File: config.mk
export PLATFORM = asap7
export DESIGN_NAME = approx_mul_err_monitor
export DESIGN_NICKNAME = d
export VERILOG_FILES = /design/src/rtl/approx_mul_err_monitor_pkg.sv /design/src/rtl/approx_mul_err_monitor_err_dist_stage.sv /design/src/rtl/approx_mul_err_monitor.sv
export SDC_FILE = /design/constraint.sdc
export NUM_CORES = 1
export LEC_CHECK = 0
export ABC_AREA = 1
export CORE_UTILIZATION = 27
export CORNER = WC
export DETAILED_ROUTE_END_ITERATION = 8
export DONT_BUFFER_PORTS = 1
export GPL_TIMING_DRIVEN = 0
export PLACE_DENSITY_LB_ADDON = 0.25
export SYNTH_ARGS = -nofsm -noshare
export SYNTH_HDL_FRONTEND = slang
export SYNTH_SLANG_ARGS = --single-unit
File: constraint.sdc
# times in ps, capacitances in fF
create_clock -name clk -period 2630 [get_ports clk]
set_input_delay 131.5 -clock clk [delete_from_list [all_inputs] [get_ports clk]]
set_output_delay 131.5 -clock clk [all_outputs]
set_load 5 [all_outputs]
File: src/rtl/approx_mul_err_monitor_pkg.sv
// -----------------------------------------------------------------------------
// approx_mul_err_monitor_pkg
//
// Shared definitions for the approximate-multiplier error monitor:
//   - OPW / PW      : operand and product widths of the monitored multiplier
//   - state_t       : window-control FSM states
//   - res_rec_t     : one result record (error count / error sum / worst case),
//                     sized as a container wide enough for any legal
//                     configuration of the monitor
//   - DRAIN_CYCLES  : number of cycles the FSM waits after the last beat so
//                     the datapath pipeline has emptied into the accumulators
//   - max_pw()      : unsigned maximum of two product-width values
// -----------------------------------------------------------------------------
package approx_mul_err_monitor_pkg;

    localparam int OPW = 8;
    localparam int PW  = 2 * OPW;

    // Two datapath stages plus the accumulate register.
    localparam int DRAIN_CYCLES = 3;

    localparam int REC_CNT_W = 32;
    localparam int REC_SUM_W = 32;

    typedef enum logic [1:0] {
        ST_IDLE,
        ST_RUN,
        ST_DRAIN,
        ST_DONE
    } state_t;

    typedef struct packed {
        logic [REC_CNT_W-1:0] cnt;
        logic [REC_SUM_W-1:0] sum;
        logic [PW-1:0]        max;
    } res_rec_t;

    function automatic logic [PW-1:0] max_pw(input logic [PW-1:0] a,
                                             input logic [PW-1:0] b);
        return (a > b) ? a : b;
    endfunction

endpackage

File: src/rtl/approx_mul_err_monitor_err_dist_stage.sv
// -----------------------------------------------------------------------------
// err_dist_stage
//
// Two-stage pipeline that scores one multiplier beat: it recomputes the exact
// unsigned product of x and y and produces the error distance |z - x*y|
// together with a flag that is set whenever the distance is non-zero.
//
//   Stage 1: register the operands, the approximate product and the valid bit.
//   Stage 2: exact product, signed subtract one bit wider than the product,
//            magnitude, registered as diff / flag with diff_valid.
//
// Ports:
//   clk, rst_n   clock, asynchronous active-low reset
//   valid        input beat valid (already qualified by the handshake)
//   x, y         multiplier operands, OPW bits each
//   z            approximate product, 2*OPW bits
//   diff_valid   diff / flag hold a scored beat this cycle
//   diff         |z - x*y|, 2*OPW bits
//   flag         diff != 0
//   pending      a beat is still travelling through either stage
// -----------------------------------------------------------------------------
module err_dist_stage #(
    parameter int OPW = 8
) (
    input  logic               clk,
    input  logic               rst_n,
    input  logic               valid,
    input  logic [OPW-1:0]     x,
    input  logic [OPW-1:0]     y,
    input  logic [2*OPW-1:0]   z,
    output logic               diff_valid,
    output logic [2*OPW-1:0]   diff,
    output logic               flag,
    output logic               pending
);

    localparam int PW = 2 * OPW;

    logic           s1_valid;
    logic [OPW-1:0] s1_x;
    logic [OPW-1:0] s1_y;
    logic [PW-1:0]  s1_z;

    logic [PW-1:0]        exact;
    logic signed [PW:0]   delta;
    logic [PW-1:0]        mag;

    // Valid bits carry the pipeline state and must come out of reset empty.
    always_ff @(posedge clk or negedge rst_n) begin
        if (!rst_n) begin
            s1_valid   <= 1'b0;
            diff_valid <= 1'b0;
        end else begin
            s1_valid   <= valid;
            diff_valid <= s1_valid;
        end
    end

    // NOTE: payload registers are deliberately left without reset; they are
    // only ever consumed under their valid bit, so clearing them buys nothing.
    always_ff @(posedge clk) begin
        if (valid) begin
            s1_x <= x;
            s1_y <= y;
            s1_z <= z;
        end
        if (s1_valid) begin
            diff <= mag;
            flag <= (mag != '0);
        end
    end

    // The subtract is one bit wider than the product so a product larger
    // than z shows up as a negative value rather than wrapping; the magnitude
    // then always fits back into PW bits.
    // NOTE: every variable assigned here gets a value on every path, so no
    // latch can be inferred.
    always_comb begin
        exact = PW'(s1_x) * PW'(s1_y);
        delta = $signed({1'b0, s1_z}) - $signed({1'b0, exact});
        mag   = delta[PW] ? PW'(-delta) : PW'(delta);
    end

    assign pending = s1_valid | diff_valid;

endmodule

File: src/rtl/approx_mul_err_monitor.sv
// -----------------------------------------------------------------------------
// approx_mul_err_monitor
//
// Streaming error-statistics stage for an approximate unsigned OPWxOPW
// multiplier. A window of n_samples beats (0 counts as 1) is accepted after a
// start pulse; each beat is scored by err_dist_stage and folded into three
// accumulators. When the pipeline has drained, one result record is presented
// and held until res_ready.
//
// Ports:
//   clk, rst_n   clock, asynchronous active-low reset
//   start        one-cycle pulse, honoured only in IDLE
//   n_samples    window length, CNT_W bits
//   in_valid     input beat valid
//   in_ready     registered; high in RUN while the window still needs beats
//   x, y, z      operands and approximate product of the multiplier
//   res_valid    result record valid (DONE)
//   res_ready    result consumer ready
//   err_cnt      number of beats with z != x*y
//   err_sum      saturating sum of |z - x*y|
//   err_max      largest |z - x*y| seen in the window
//   busy         high in RUN or DRAIN
// -----------------------------------------------------------------------------
module approx_mul_err_monitor
    import approx_mul_err_monitor_pkg::*;
#(
    parameter int N_MAX = 65535,
    parameter int SUM_W = 32,
    parameter int CNT_W = $clog2(N_MAX + 1)
) (
    input  logic             clk,
    input  logic             rst_n,
    input  logic             start,
    input  logic [CNT_W-1:0] n_samples,
    input  logic             in_valid,
    output logic             in_ready,
    input  logic [OPW-1:0]   x,
    input  logic [OPW-1:0]   y,
    input  logic [PW-1:0]    z,
    output logic             res_valid,
    input  logic             res_ready,
    output logic [CNT_W-1:0] err_cnt,
    output logic [SUM_W-1:0] err_sum,
    output logic [PW-1:0]    err_max,
    output logic             busy
);

    state_t           state;
    logic [CNT_W-1:0] win_len;
    logic [CNT_W-1:0] beat_cnt;
    logic [1:0]       drain_cnt;

    logic             accept;
    logic             diff_valid;
    logic [PW-1:0]    diff;
    logic             flag;
    logic             pending;
    logic [SUM_W:0]   sum_ext;

    assign accept = in_valid & in_ready;

    err_dist_stage #(
        .OPW (OPW)
    ) u_err_dist (
        .clk        (clk),
        .rst_n      (rst_n),
        .valid      (accept),
        .x          (x),
        .y          (y),
        .z          (z),
        .diff_valid (diff_valid),
        .diff       (diff),
        .flag       (flag),
        .pending    (pending)
    );

    // Window control. in_ready, res_valid and busy are registered alongside
    // the state so none of them depends combinationally on the inputs.
    // NOTE: sequential state is written with non-blocking assignments only, so
    // every register here samples the pre-edge values of the others.
    always_ff @(posedge clk or negedge rst_n) begin
        if (!rst_n) begin
            state     <= ST_IDLE;
            in_ready  <= 1'b0;
            res_valid <= 1'b0;
            busy      <= 1'b0;
            win_len   <= '0;
            beat_cnt  <= '0;
            drain_cnt <= '0;
        end else begin
            case (state)
                ST_IDLE: begin
                    if (start) begin
                        win_len  <= (n_samples == '0) ? CNT_W'(1) : n_samples;
                        beat_cnt <= '0;
                        in_ready <= 1'b1;
                        busy     <= 1'b1;
                        state    <= ST_RUN;
                    end
                end
                ST_RUN: begin
                    if (accept) begin
                        beat_cnt <= beat_cnt + CNT_W'(1);
                        if (beat_cnt + CNT_W'(1) == win_len) begin
                            in_ready  <= 1'b0;
                            drain_cnt <= '0;
                            state     <= ST_DRAIN;
                        end
                    end
                end
                ST_DRAIN: begin
                    // Fixed-length drain covering S1, S2 and the accumulate
                    // register; the pending check keeps it honest if the
                    // pipeline is ever deepened.
                    drain_cnt <= drain_cnt + 2'd1;
                    if (drain_cnt == 2'(DRAIN_CYCLES - 1) && !pending) begin
                        res_valid <= 1'b1;
                        busy      <= 1'b0;
                        state     <= ST_DONE;
                    end
                end
                ST_DONE: begin
                    if (res_ready) begin
                        res_valid <= 1'b0;
                        state     <= ST_IDLE;
                    end
                end
                default: begin
                    state <= ST_IDLE;
                end
            endcase
        end
    end

    // Saturating add: one extra bit catches the carry out of the sum.
    assign sum_ext = {1'b0, err_sum} + (SUM_W + 1)'(diff);

    // Accumulators are cleared only by reset or by an accepted start, so the
    // last result remains readable after the record has been consumed.
    always_ff @(posedge clk or negedge rst_n) begin
        if (!rst_n) begin
            err_cnt <= '0;
            err_sum <= '0;
            err_max <= '0;
        end else if (state == ST_IDLE && start) begin
            err_cnt <= '0;
            err_sum <= '0;
            err_max <= '0;
        end else if (diff_valid) begin
            err_cnt <= err_cnt + CNT_W'(flag);
            err_sum <= sum_ext[SUM_W] ? '1 : sum_ext[SUM_W-1:0];
            err_max <= max_pw(err_max, diff);
        end
    end

endmodule

==> impl_metrics.json, run 1 <==
{
  "outcome": "finished, final reports clean",
  "drive_gt1_frac": 0.1783,
  "gp_congestion": 0.5502,
  "crit_chain": "INVx1, NAND2x1, FAx1, INVx1, FAx1, FAx1, FAx1, XOR2x2, AND2x2, AO21x1, AOI21x1, OA21x2, FAx1, INVx1, NAND2x2, OAI21x1, XOR2x1, NAND3x1, OAI21x1, NAND2x2",
  "wl_m2_um": 1542,
  "portBuffers": 0,
  "max_freq_ghz": 0.7801,
  "crit_path_end_kind": "flip-flop",
  "first_pass_iters": 4,
  "p_clk_frac": 0.142,
  "min_from": "z[15]",
  "die_y_um": 27.25,
  "avgRoutedWirePerCell_um": 2.122,
  "grt_pass1_vias": 10380,
  "reg2reg_setup_slack_ps": 1348,
  "async_reset_ff_frac": 0.6818,
  "wl_m4_um": 349,
  "post_drt_via_cell_ratio": 6.434,
  "hold_violations": 0,
  "syn_area_sq_um": 172.1,
  "grt_pass1_wl_um": 5681,
  "pin_count": 120,
  "cp.required_ps": 2723,
  "cp.arrival_ps": 1375,
  "ys_types": 46,
  "grt_max_degree": 106,
  "num_vias": 11100,
  "cts.path.max_buffers": 2,
  "maxCapViolations": 0,
  "r2r_cells": 20,
  "start_util": 0.2718,
  "r2r_end": "u_err_dist.flag",
  "clkTransAtPathRegs_ps": 24,
  "highest_layer": "M5",
  "cts_tree": "built",
  "seq_power_share": 0.186,
  "intPower_mw": 0.2592,
  "grt_usage": 0.06162,
  "hpwl_um": 2984,
  "fin_crit_sh": 0.4874,
  "die_w_um": 27.25,
  "die_area_sq_um": 742.5,
  "slew_violations": 0,
  "p_leak_nw": 1786,
  "ctsRootBufferMaster": "BUFx8",
  "dr_wl_m3_um": 1681,
  "diodes": 0,
  "synthFlopType": "DFFASRHQNx1",
  "layout_commonest_cell": "INVx1",
  "placedCellCount": 1691,
  "final_cell_mix": "INVx1, NAND2x1, NOR2x1",
  "setup-violations-final": 0,
  "area_delta_synth_final_pct": 11.65,
  "antenna_left": 0,
  "power_density_nw_per_um2": 2545,
  "worstHoldPathCells": 1,
  "p_total_mw": 0.4891,
  "critical_path_class": "flip-flop to flip-flop",
  "irDropWorstVdd_mv": 1.145,
  "max_stage_delay_ps": 126,
  "combPwrFrac": 0.672,
  "slowest_stage": "FAx1",
  "nets": 1585,
  "yosysWarnings": 1,
  "rsz0062_at_grt": "false",
  "ys_seq_area_frac": 0.3143,
  "ys_seq_elements": 154,
  "cts_made_buffers": 17,
  "core-area_sq_um": 633.2,
  "crit-reg2reg-launch": "u_err_dist.s1_x[4]",
  "hp-class": "primary input to flip-flop",
  "fin_skew_ps": 12.84,
  "switching_share": 0.4665,
  "clk_latency_ps": 121,
  "grt-ovfl-total": 0,
  "drtIter0Drc": 195,
  "rows": 93,
  "routed_wl_um": 3661,
  "synth_cells": 1354,
  "max_slew_margin": 0.2360,
  "tightest_slew_ps": 244.5,
  "cpMostUsedCell": "FAx1",
  "clkSinkCount": 154,
  "h-tree-depth": 4,
  "start_kind": "flip-flop",
  "period_minus_slack_ps": 1282,
  "p_sw_mw": 0.2282,
  "final_cells": 1725,
  "critPathMaxFanout": 5,
  "drc_errors": 0,
  "avgSynthCellArea_sq_um": 0.1271,
  "holdPathEnd": "u_err_dist.s1_z[15]",
  "setup_tns_ps": 0
}
-- synthesized netlist by cell type (9+ instances only) --
cell type      n  area (sq um)
AND2x2        39         3.412
AND3x1        58         5.074
AO21x1       112         9.798
AO22x1        36         4.724
AOI21x1       48         5.599
BUFx2         37         2.697
DFFASRHQNx1  105         39.80
DFFHQNx1      49         14.29
FAx1          53         10.82
INVx1        240         10.50
NAND2x1      142         12.42
NAND3x1       22         3.528
NOR2x1       141         12.33
OA21x2        17         1.735
OAI21x1       57         6.648
OAI22x1        9         1.312
OR3x1         10        0.8748
XNOR2x2       20         3.208
XOR2x2        75         12.03
-- area by class of cell --
class | count | area (sq um)
Clock inverter | 13 | 1.910
Buffer | 43 | 3.412
Tap cell | 233 | 6.794
Timing Repair Buffer | 2 | 0.6124
Fill cell | 2923 | 441.1
Clock buffer | 19 | 6.182
Inverter | 249 | 11.08
Multi-Input combinational cell | 907 | 103.5
Tie cell | 105 | 4.593
Sequential cell | 154 | 54.09
-- power by group through the flow --
stage               Clock (mW)  Combinational, mW  Sequential, mW
floorplan                    0              0.302          0.0894
finish                  0.0696              0.328          0.0910
CTS                     0.0710              0.333          0.0913
detailed placement           0              0.331          0.0924
global route            0.0731              0.349          0.0926
global placement             0              0.329          0.0922
-- stage by stage --
stage	area, sq um	hold WS, ps	worst slack, ps	util
floorplan	176.7	80.06	1489	-
global placement	183.5	82.24	1326	0.2897
detailed placement	183.5	83.83	1321	0.2897
CTS	191.7	8.578	1317	0.3028
global route	192.2	7.342	1261	0.3035
finish	192.2	17.13	1348	0.3035
-- metal layers --
metal | vias to the layer above | global-route usage
M7 | - | 0
M6 | 0 | 0
M1 | 4330 | -
M4 | 72 | 0.02820
M2 | 6269 | 0.1451
M5 | 0 | 0.01568
M3 | 427 | 0.1144
-- kinds of logic after synthesis --
| group | Yosys count | share of synthesized area |
|---|---|---|
| adder cells (fa/ha/maj) | 56 | 0.06514 |
| AND/OR/NAND/NOR | 453 | 0.2541 |
| other | 1 | 0.0002541 |
| flip-flops | 154 | 0.3143 |
| buffers and inverters | 292 | 0.08420 |
| XOR/XNOR | 97 | 0.09055 |
| AO/OA/AOI/OAI | 301 | 0.1914 |
-- sequential cells by signal, indices dropped and copies added (netlist names) --
signal and count:
err_sum 32, u_err_dist.s1_z 16, u_err_dist.s1_y 8, in_ready 1, state 2, res_valid 1
u_err_dist.s1_valid 1, err_cnt 16, busy 1, u_err_dist.diff_valid 1, beat_cnt 16, err_max 16
win_len 16, u_err_dist.diff 16, u_err_dist.s1_x 8, u_err_dist.flag 1, drain_cnt 2
-- what timing repair did --
item                                   in CTS  in global routing
endpoints found under the hold margin     105                  0
setup buffers                               0                  0
hold buffers                                1                  0
-- worst max-delay path, delay by kind of cell (launching register included) --
kind / cells / cell delay [ps]
AND/OR/NAND/NOR: 5 / 145
XOR/XNOR: 2 / 121
buffers and inverters: 3 / 157
adder cells (fa/ha/maj): 5 / 560
AO/OA/AOI/OAI: 5 / 152
flip-flops: 1 / 118
-- worst max path at each step --
stage,from,endpoint,slack [ps],cells past startpoint
2_1_floorplan,u_err_dist.s1_y[6],u_err_dist.flag,1489,20
6_report,u_err_dist.s1_x[4],u_err_dist.flag,1348,20
3_3_place_gp,u_err_dist.s1_x[4],u_err_dist.flag,1326,20
5_1_grt,u_err_dist.s1_x[4],u_err_dist.flag,1261,20
3_5_place_dp,u_err_dist.s1_x[4],u_err_dist.flag,1321,20
4_1_cts,u_err_dist.s1_x[4],u_err_dist.flag,1317,20
No activity file was read; power rests on OpenSTA's default activity.
==> run 2, diff against run 1 <==
- clock period: 2630 -> 1100 ps (I/O delays scaled with it)
==> impl_metrics.json, run 2 (synthesis gave the netlist of run 1 again) <==
{
  "outcome": "finished, final reports clean",
  "clk_latency_ps": 119,
  "hpwl_um": 3011,
  "grt_max_degree": 75,
  "antenna_left": 0,
  "drtIter0Drc": 175,
  "wl_m2_um": 1660,
  "diodes": 0,
  "grt_pass1_wl_um": 6065,
  "pin_count": 120,
  "stdcell_area_sq_um": 206.0,
  "maxCapViolations": 0,
  "slew_violations": 0,
  "critPathMaxFanout": 4,
  "start_kind": "flip-flop",
  "dpl_cell_area_sq_um": 183.6,
  "wl_m4_um": 271,
  "crit-reg2reg-launch": "u_err_dist.s1_x[4]",
  "drive_gt1_frac": 0.2839,
  "cts_made_buffers": 17,
  "seq_power_share": 0.177,
  "crit_path_end_kind": "flip-flop",
  "area_delta_synth_final_pct": 19.71,
  "max_stage_delay_ps": 99,
  "cts_tree": "built",
  "switching_share": 0.4551,
  "final_cell_mix": "INVx1, BUFx2, NAND2x1",
  "final_cells": 1906,
  "p_total_mw": 1.233,
  "ctsRootBufferMaster": "BUFx8",
  "die_area_sq_um": 742.5,
  "nets": 1766,
  "post_drt_via_cell_ratio": 6.283,
  "hold_violations": 0,
  "max_slew_margin": 0.05830,
  "nFillCells": 3048,
  "grt_usage": 0.06512,
  "clkTransAtPathRegs_ps": 19,
  "pre_cts_slack_ps": -167.0,
  "routed_wl_um": 3848,
  "setup_tns_ps": 0,
  "slowest_stage": "DFFHQNx2",
  "power_density_nw_per_um2": 5982,
  "worstHoldPathCells": 5,
  "cts.path.max_buffers": 2,
  "period_minus_slack_ps": 1099,
  "placedCellCount": 1691,
  "portBuffers": 0,
  "max_freq_ghz": 0.9099,
  "critical_path_class": "flip-flop to flip-flop",
  "grt-ovfl-total": 0,
  "p_leak_nw": 2003,
  "num_vias": 11980,
  "cpMostUsedCell": "FAx1",
  "p_clk_frac": 0.128,
  "die_w_um": 27.25,
  "r2r_cells": 25,
  "largest_register_ff_count": 32,
  "irDropWorstVdd_mv": 3.284,
  "core-area_sq_um": 633.2,
  "tightest_slew_ps": 301.3,
  "intPower_mw": 0.6695,
  "cp.arrival_ps": 1191,
  "avgRoutedWirePerCell_um": 2.019,
  "combPwrFrac": 0.696,
  "cp.required_ps": 1192,
  "gp_congestion": 0.5561,
  "rows": 93,
  "hp-class": "primary input to flip-flop",
  "largest_register": "err_sum",
  "setup-violations-final": 0,
  "h-tree-depth": 4,
  "die_y_um": 27.25,
  "dr_wl_m3_um": 1822,
  "fin_crit_sh": 0.9991,
  "reg2reg_setup_slack_ps": 1,
  "layout_commonest_cell": "INVx1",
  "clkSinkCount": 154,
  "drc_errors": 0,
  "r2r_end": "u_err_dist.flag",
  "grt_pass1_vias": 11440,
  "rsz0062_at_grt": "true",
  "fin_ws_ps": 1.002,
  "start_util": 0.2718,
  "first_pass_iters": 3,
  "holdPathEnd": "state[1]",
  "fin_skew_ps": 10.81,
  "min_from": "res_ready",
  "p_sw_mw": 0.5610
}
-- run 2: power groups by stage --
stage / Combinational, mW / Clock, mW / Sequential [mW]
6_report: 0.857 / 0.157 / 0.218
5_1_grt: 0.909 / 0.166 / 0.221
4_1_cts: 0.847 / 0.160 / 0.218
3_5_place_dp: 0.791 / 0 / 0.221
3_3_place_gp: 0.785 / 0 / 0.221
2_1_floorplan: 0.720 / 0 / 0.213
-- run 2: what timing repair did --
action | CTS | global route
hold buffers | 130 | 0
setup endpoints to repair | 14 | 7
pin swaps | 30 | 37
cloned | 1 | 0
hold endpoints to repair | 155 | 0
setup buffers | 39 | 13
-- run 2: worst max path at each step --
stage / startpoint / endpoint / slack, ps / cells past startpoint
after floorplan: u_err_dist.s1_y[2] / u_err_dist.flag / -17 / 23
after global placement: u_err_dist.s1_y[2] / u_err_dist.flag / -161 / 23
after detailed placement: u_err_dist.s1_y[2] / u_err_dist.flag / -167 / 23
after CTS: u_err_dist.s1_x[7] / u_err_dist.flag / -15 / 23
after global routing: u_err_dist.s1_x[5] / u_err_dist.flag / -54 / 25
final: u_err_dist.s1_x[4] / u_err_dist.flag / 1 / 25
-- run 2: through the flow --
step	hold WS (ps)	util
final	14.17	0.3254
after global routing	3.166	0.3254
after CTS	4.362	0.3229
after detailed placement	31.51	0.2899
after global placement	31.53	0.2899
after floorplan	26.75	-
-- run 2: layout make-up --
cell class                 count  area (sq um)  area share
tap                          233         6.794     0.03297
multi-input combinational    907         103.9      0.5043
tie                          105         4.593     0.02229
timing repair buffer         183         14.20     0.06892
buffer                        43         3.732     0.01811
clock inverter                 8        0.8748    0.004246
inverter                     249         11.45     0.05555
sequential                   154         54.15      0.2628
clock buffer                  24         6.342     0.03078
-- run 2: routing by layer --
layer | track usage | up-vias | part of all wire
M7 | 0 | - | 0
M6 | 0 | 0 | 0
M5 | 0.01779 | 0 | 0.024
M4 | 0.01974 | 67 | 0.070
M3 | 0.1257 | 442 | 0.47
M2 | 0.1559 | 6776 | 0.43
M1 | - | 4690 | -
-- run 2: worst max-delay path, delay by kind of cell, from the launching register on --
family / cells / cell delay, ps
AO/OA/AOI/OAI: 6 / 189
adder cells (fa/ha/maj): 4 / 291
AND/OR/NAND/NOR: 7 / 191
flip-flops: 1 / 99
buffers and inverters: 6 / 202
XOR/XNOR: 2 / 99
==> run 3, diff against run 2 <==
- SETUP_SLACK_MARGIN: default -> 30.0
==> impl_metrics.json, run 3 (synthesis gave the netlist of run 1 again) <==
{
  "die_w_um": 27.25,
  "crit_buf_inv": 8,
  "switching_share": 0.4503,
  "max_freq_ghz": 0.9184,
  "drtIter0Drc": 182,
  "p_clk_frac": 0.125,
  "diodes": 0,
  "final_cells": 1919,
  "critPathMaxFanout": 4,
  "post-route-util": 0.3276,
  "fin_ws_ps": 11.13,
  "critical_path_class": "flip-flop to flip-flop",
  "pre_cts_slack_ps": -167.0,
  "final_cell_mix": "INVx1, BUFx2, NOR2x1, NAND2x1, AO21x1",
  "fin_crit_sh": 0.9899,
  "die_y_um": 27.25,
  "grt_pass1_wl_um": 6075,
  "h-tree-depth": 4,
  "core-area_sq_um": 633.2,
  "setup_tns_ps": 0,
  "antenna_left": 0,
  "gp_congestion": 0.5561,
  "max_slew_margin": 0.03384,
  "cts.path.max_buffers": 2,
  "largest_register_ff_count": 32,
  "holdWs_ps": 13.51,
  "rows": 93,
  "grt_max_degree": 75,
  "intPower_mw": 0.6896,
  "clk_latency_ps": 119,
  "grt-ovfl-total": 0,
  "stdcell_area_sq_um": 207.4,
  "setup-violations-final": 0,
  "slowest_stage": "DFFHQNx2",
  "outcome": "finished, final reports clean",
  "ctsRootBufferMaster": "BUFx8",
  "die_area_sq_um": 742.5,
  "seq_power_share": 0.173,
  "largest_register": "err_sum",
  "cpMostUsedCell": "FAx1",
  "hold_violations": 0,
  "placedCellCount": 1691,
  "routed_wl_um": 3857,
  "clkSinkCount": 154,
  "nets": 1779,
  "start_util": 0.2718,
  "fin_skew_ps": 10.59,
  "max_stage_delay_ps": 99,
  "grt_pass1_vias": 11470,
  "portBuffers": 0,
  "irDropWorstVdd_mv": 3.455,
  "cp_top_family": "adder cells",
  "crit_path_end_kind": "flip-flop",
  "p_leak_nw": 2026,
  "p_sw_mw": 0.5667,
  "combPwrFrac": 0.702,
  "cp.required_ps": 1192,
  "num_vias": 12010,
  "layout_commonest_cell": "INVx1",
  "p_total_mw": 1.258,
  "post_drt_via_cell_ratio": 6.258,
  "first_pass_iters": 4,
  "maxCapViolations": 0,
  "dpl_cell_area_sq_um": 183.6,
  "pin_count": 120,
  "cts_made_buffers": 17,
  "cp.arrival_ps": 1181,
  "area_delta_synth_final_pct": 20.52,
  "clkTransAtPathRegs_ps": 19,
  "drive_gt1_frac": 0.2900,
  "drc_errors": 0,
  "power_density_nw_per_um2": 6066,
  "grt_usage": 0.06523,
  "period_minus_slack_ps": 1089,
  "hpwl_um": 3011,
  "cts_tree": "built",
  "rsz0062_at_grt": "true",
  "tightest_slew_ps": 309.2,
  "start_kind": "flip-flop",
  "avgRoutedWirePerCell_um": 2.010,
  "slew_violations": 0,
  "hp-class": "primary input to flip-flop"
}
[run 3: final cells by class]
type	count	area, sq um
Inverter	249	11.49
Multi-Input combinational cell	907	103.9
Tie cell	105	4.593
Tap cell	233	6.794
Timing Repair Buffer	196	15.45
Clock buffer	24	6.342
Buffer	43	3.820
Clock inverter	8	0.8748
Fill cell	3063	425.8
Sequential cell	154	54.15
[run 3: final timing paths]
check                              startpoint             endpoint  slack (ps)  cells after the start
setup / recovery           u_err_dist.s1_x[4]      u_err_dist.flag          11                     26
hold / removal                      res_ready             state[1]          14                      5
setup reg to reg           u_err_dist.s1_x[4]      u_err_dist.flag          11                     26
hold reg to reg                   err_sum[20]          err_sum[20]          82                      1
max in group asynchronous               rst_n  u_err_dist.s1_valid         900                      5
min in group asynchronous               rst_n           err_sum[7]          19                      4
[run 3: routing by layer]
layer | GRT usage | wire (um)
M5 | 0.01779 | 94
M3 | 0.1260 | 1829
M2 | 0.1561 | 1663
M7 | 0 | 0
M6 | 0 | 0
M4 | 0.01974 | 269
[run 3: power groups by stage]
stage          combinational [mW]  sequential, mW  clock (mW)
5_1_grt                     0.936           0.221       0.166
3_3_place_gp                0.785           0.221           0
4_1_cts                     0.857           0.218       0.160
6_report                    0.883           0.218       0.157
2_1_floorplan               0.720           0.213           0
3_5_place_dp                0.791           0.221           0
[run 3: timing repair]
action / CTS / global route
hold buffers: 130 / 0
gates cloned: 1 / 0
endpoints found under the setup margin: 15 / 15
hold endpoints to repair: 155 / 0
setup buffers: 43 / 23
pin swaps: 34 / 44
[run 3: worst register-to-register path, delay by kind of cell (launching register included)]
| family | cells | stage delay (ps) |
|---|---|---|
| AOI/OAI and AO/OA | 4 | 137 |
| and+or+nand+nor | 8 | 196 |
| xor gates and xnor gates | 2 | 102 |
| buffers and inverters | 8 | 252 |
| DFF | 1 | 99 |
| adders and majority gates | 4 | 279 |
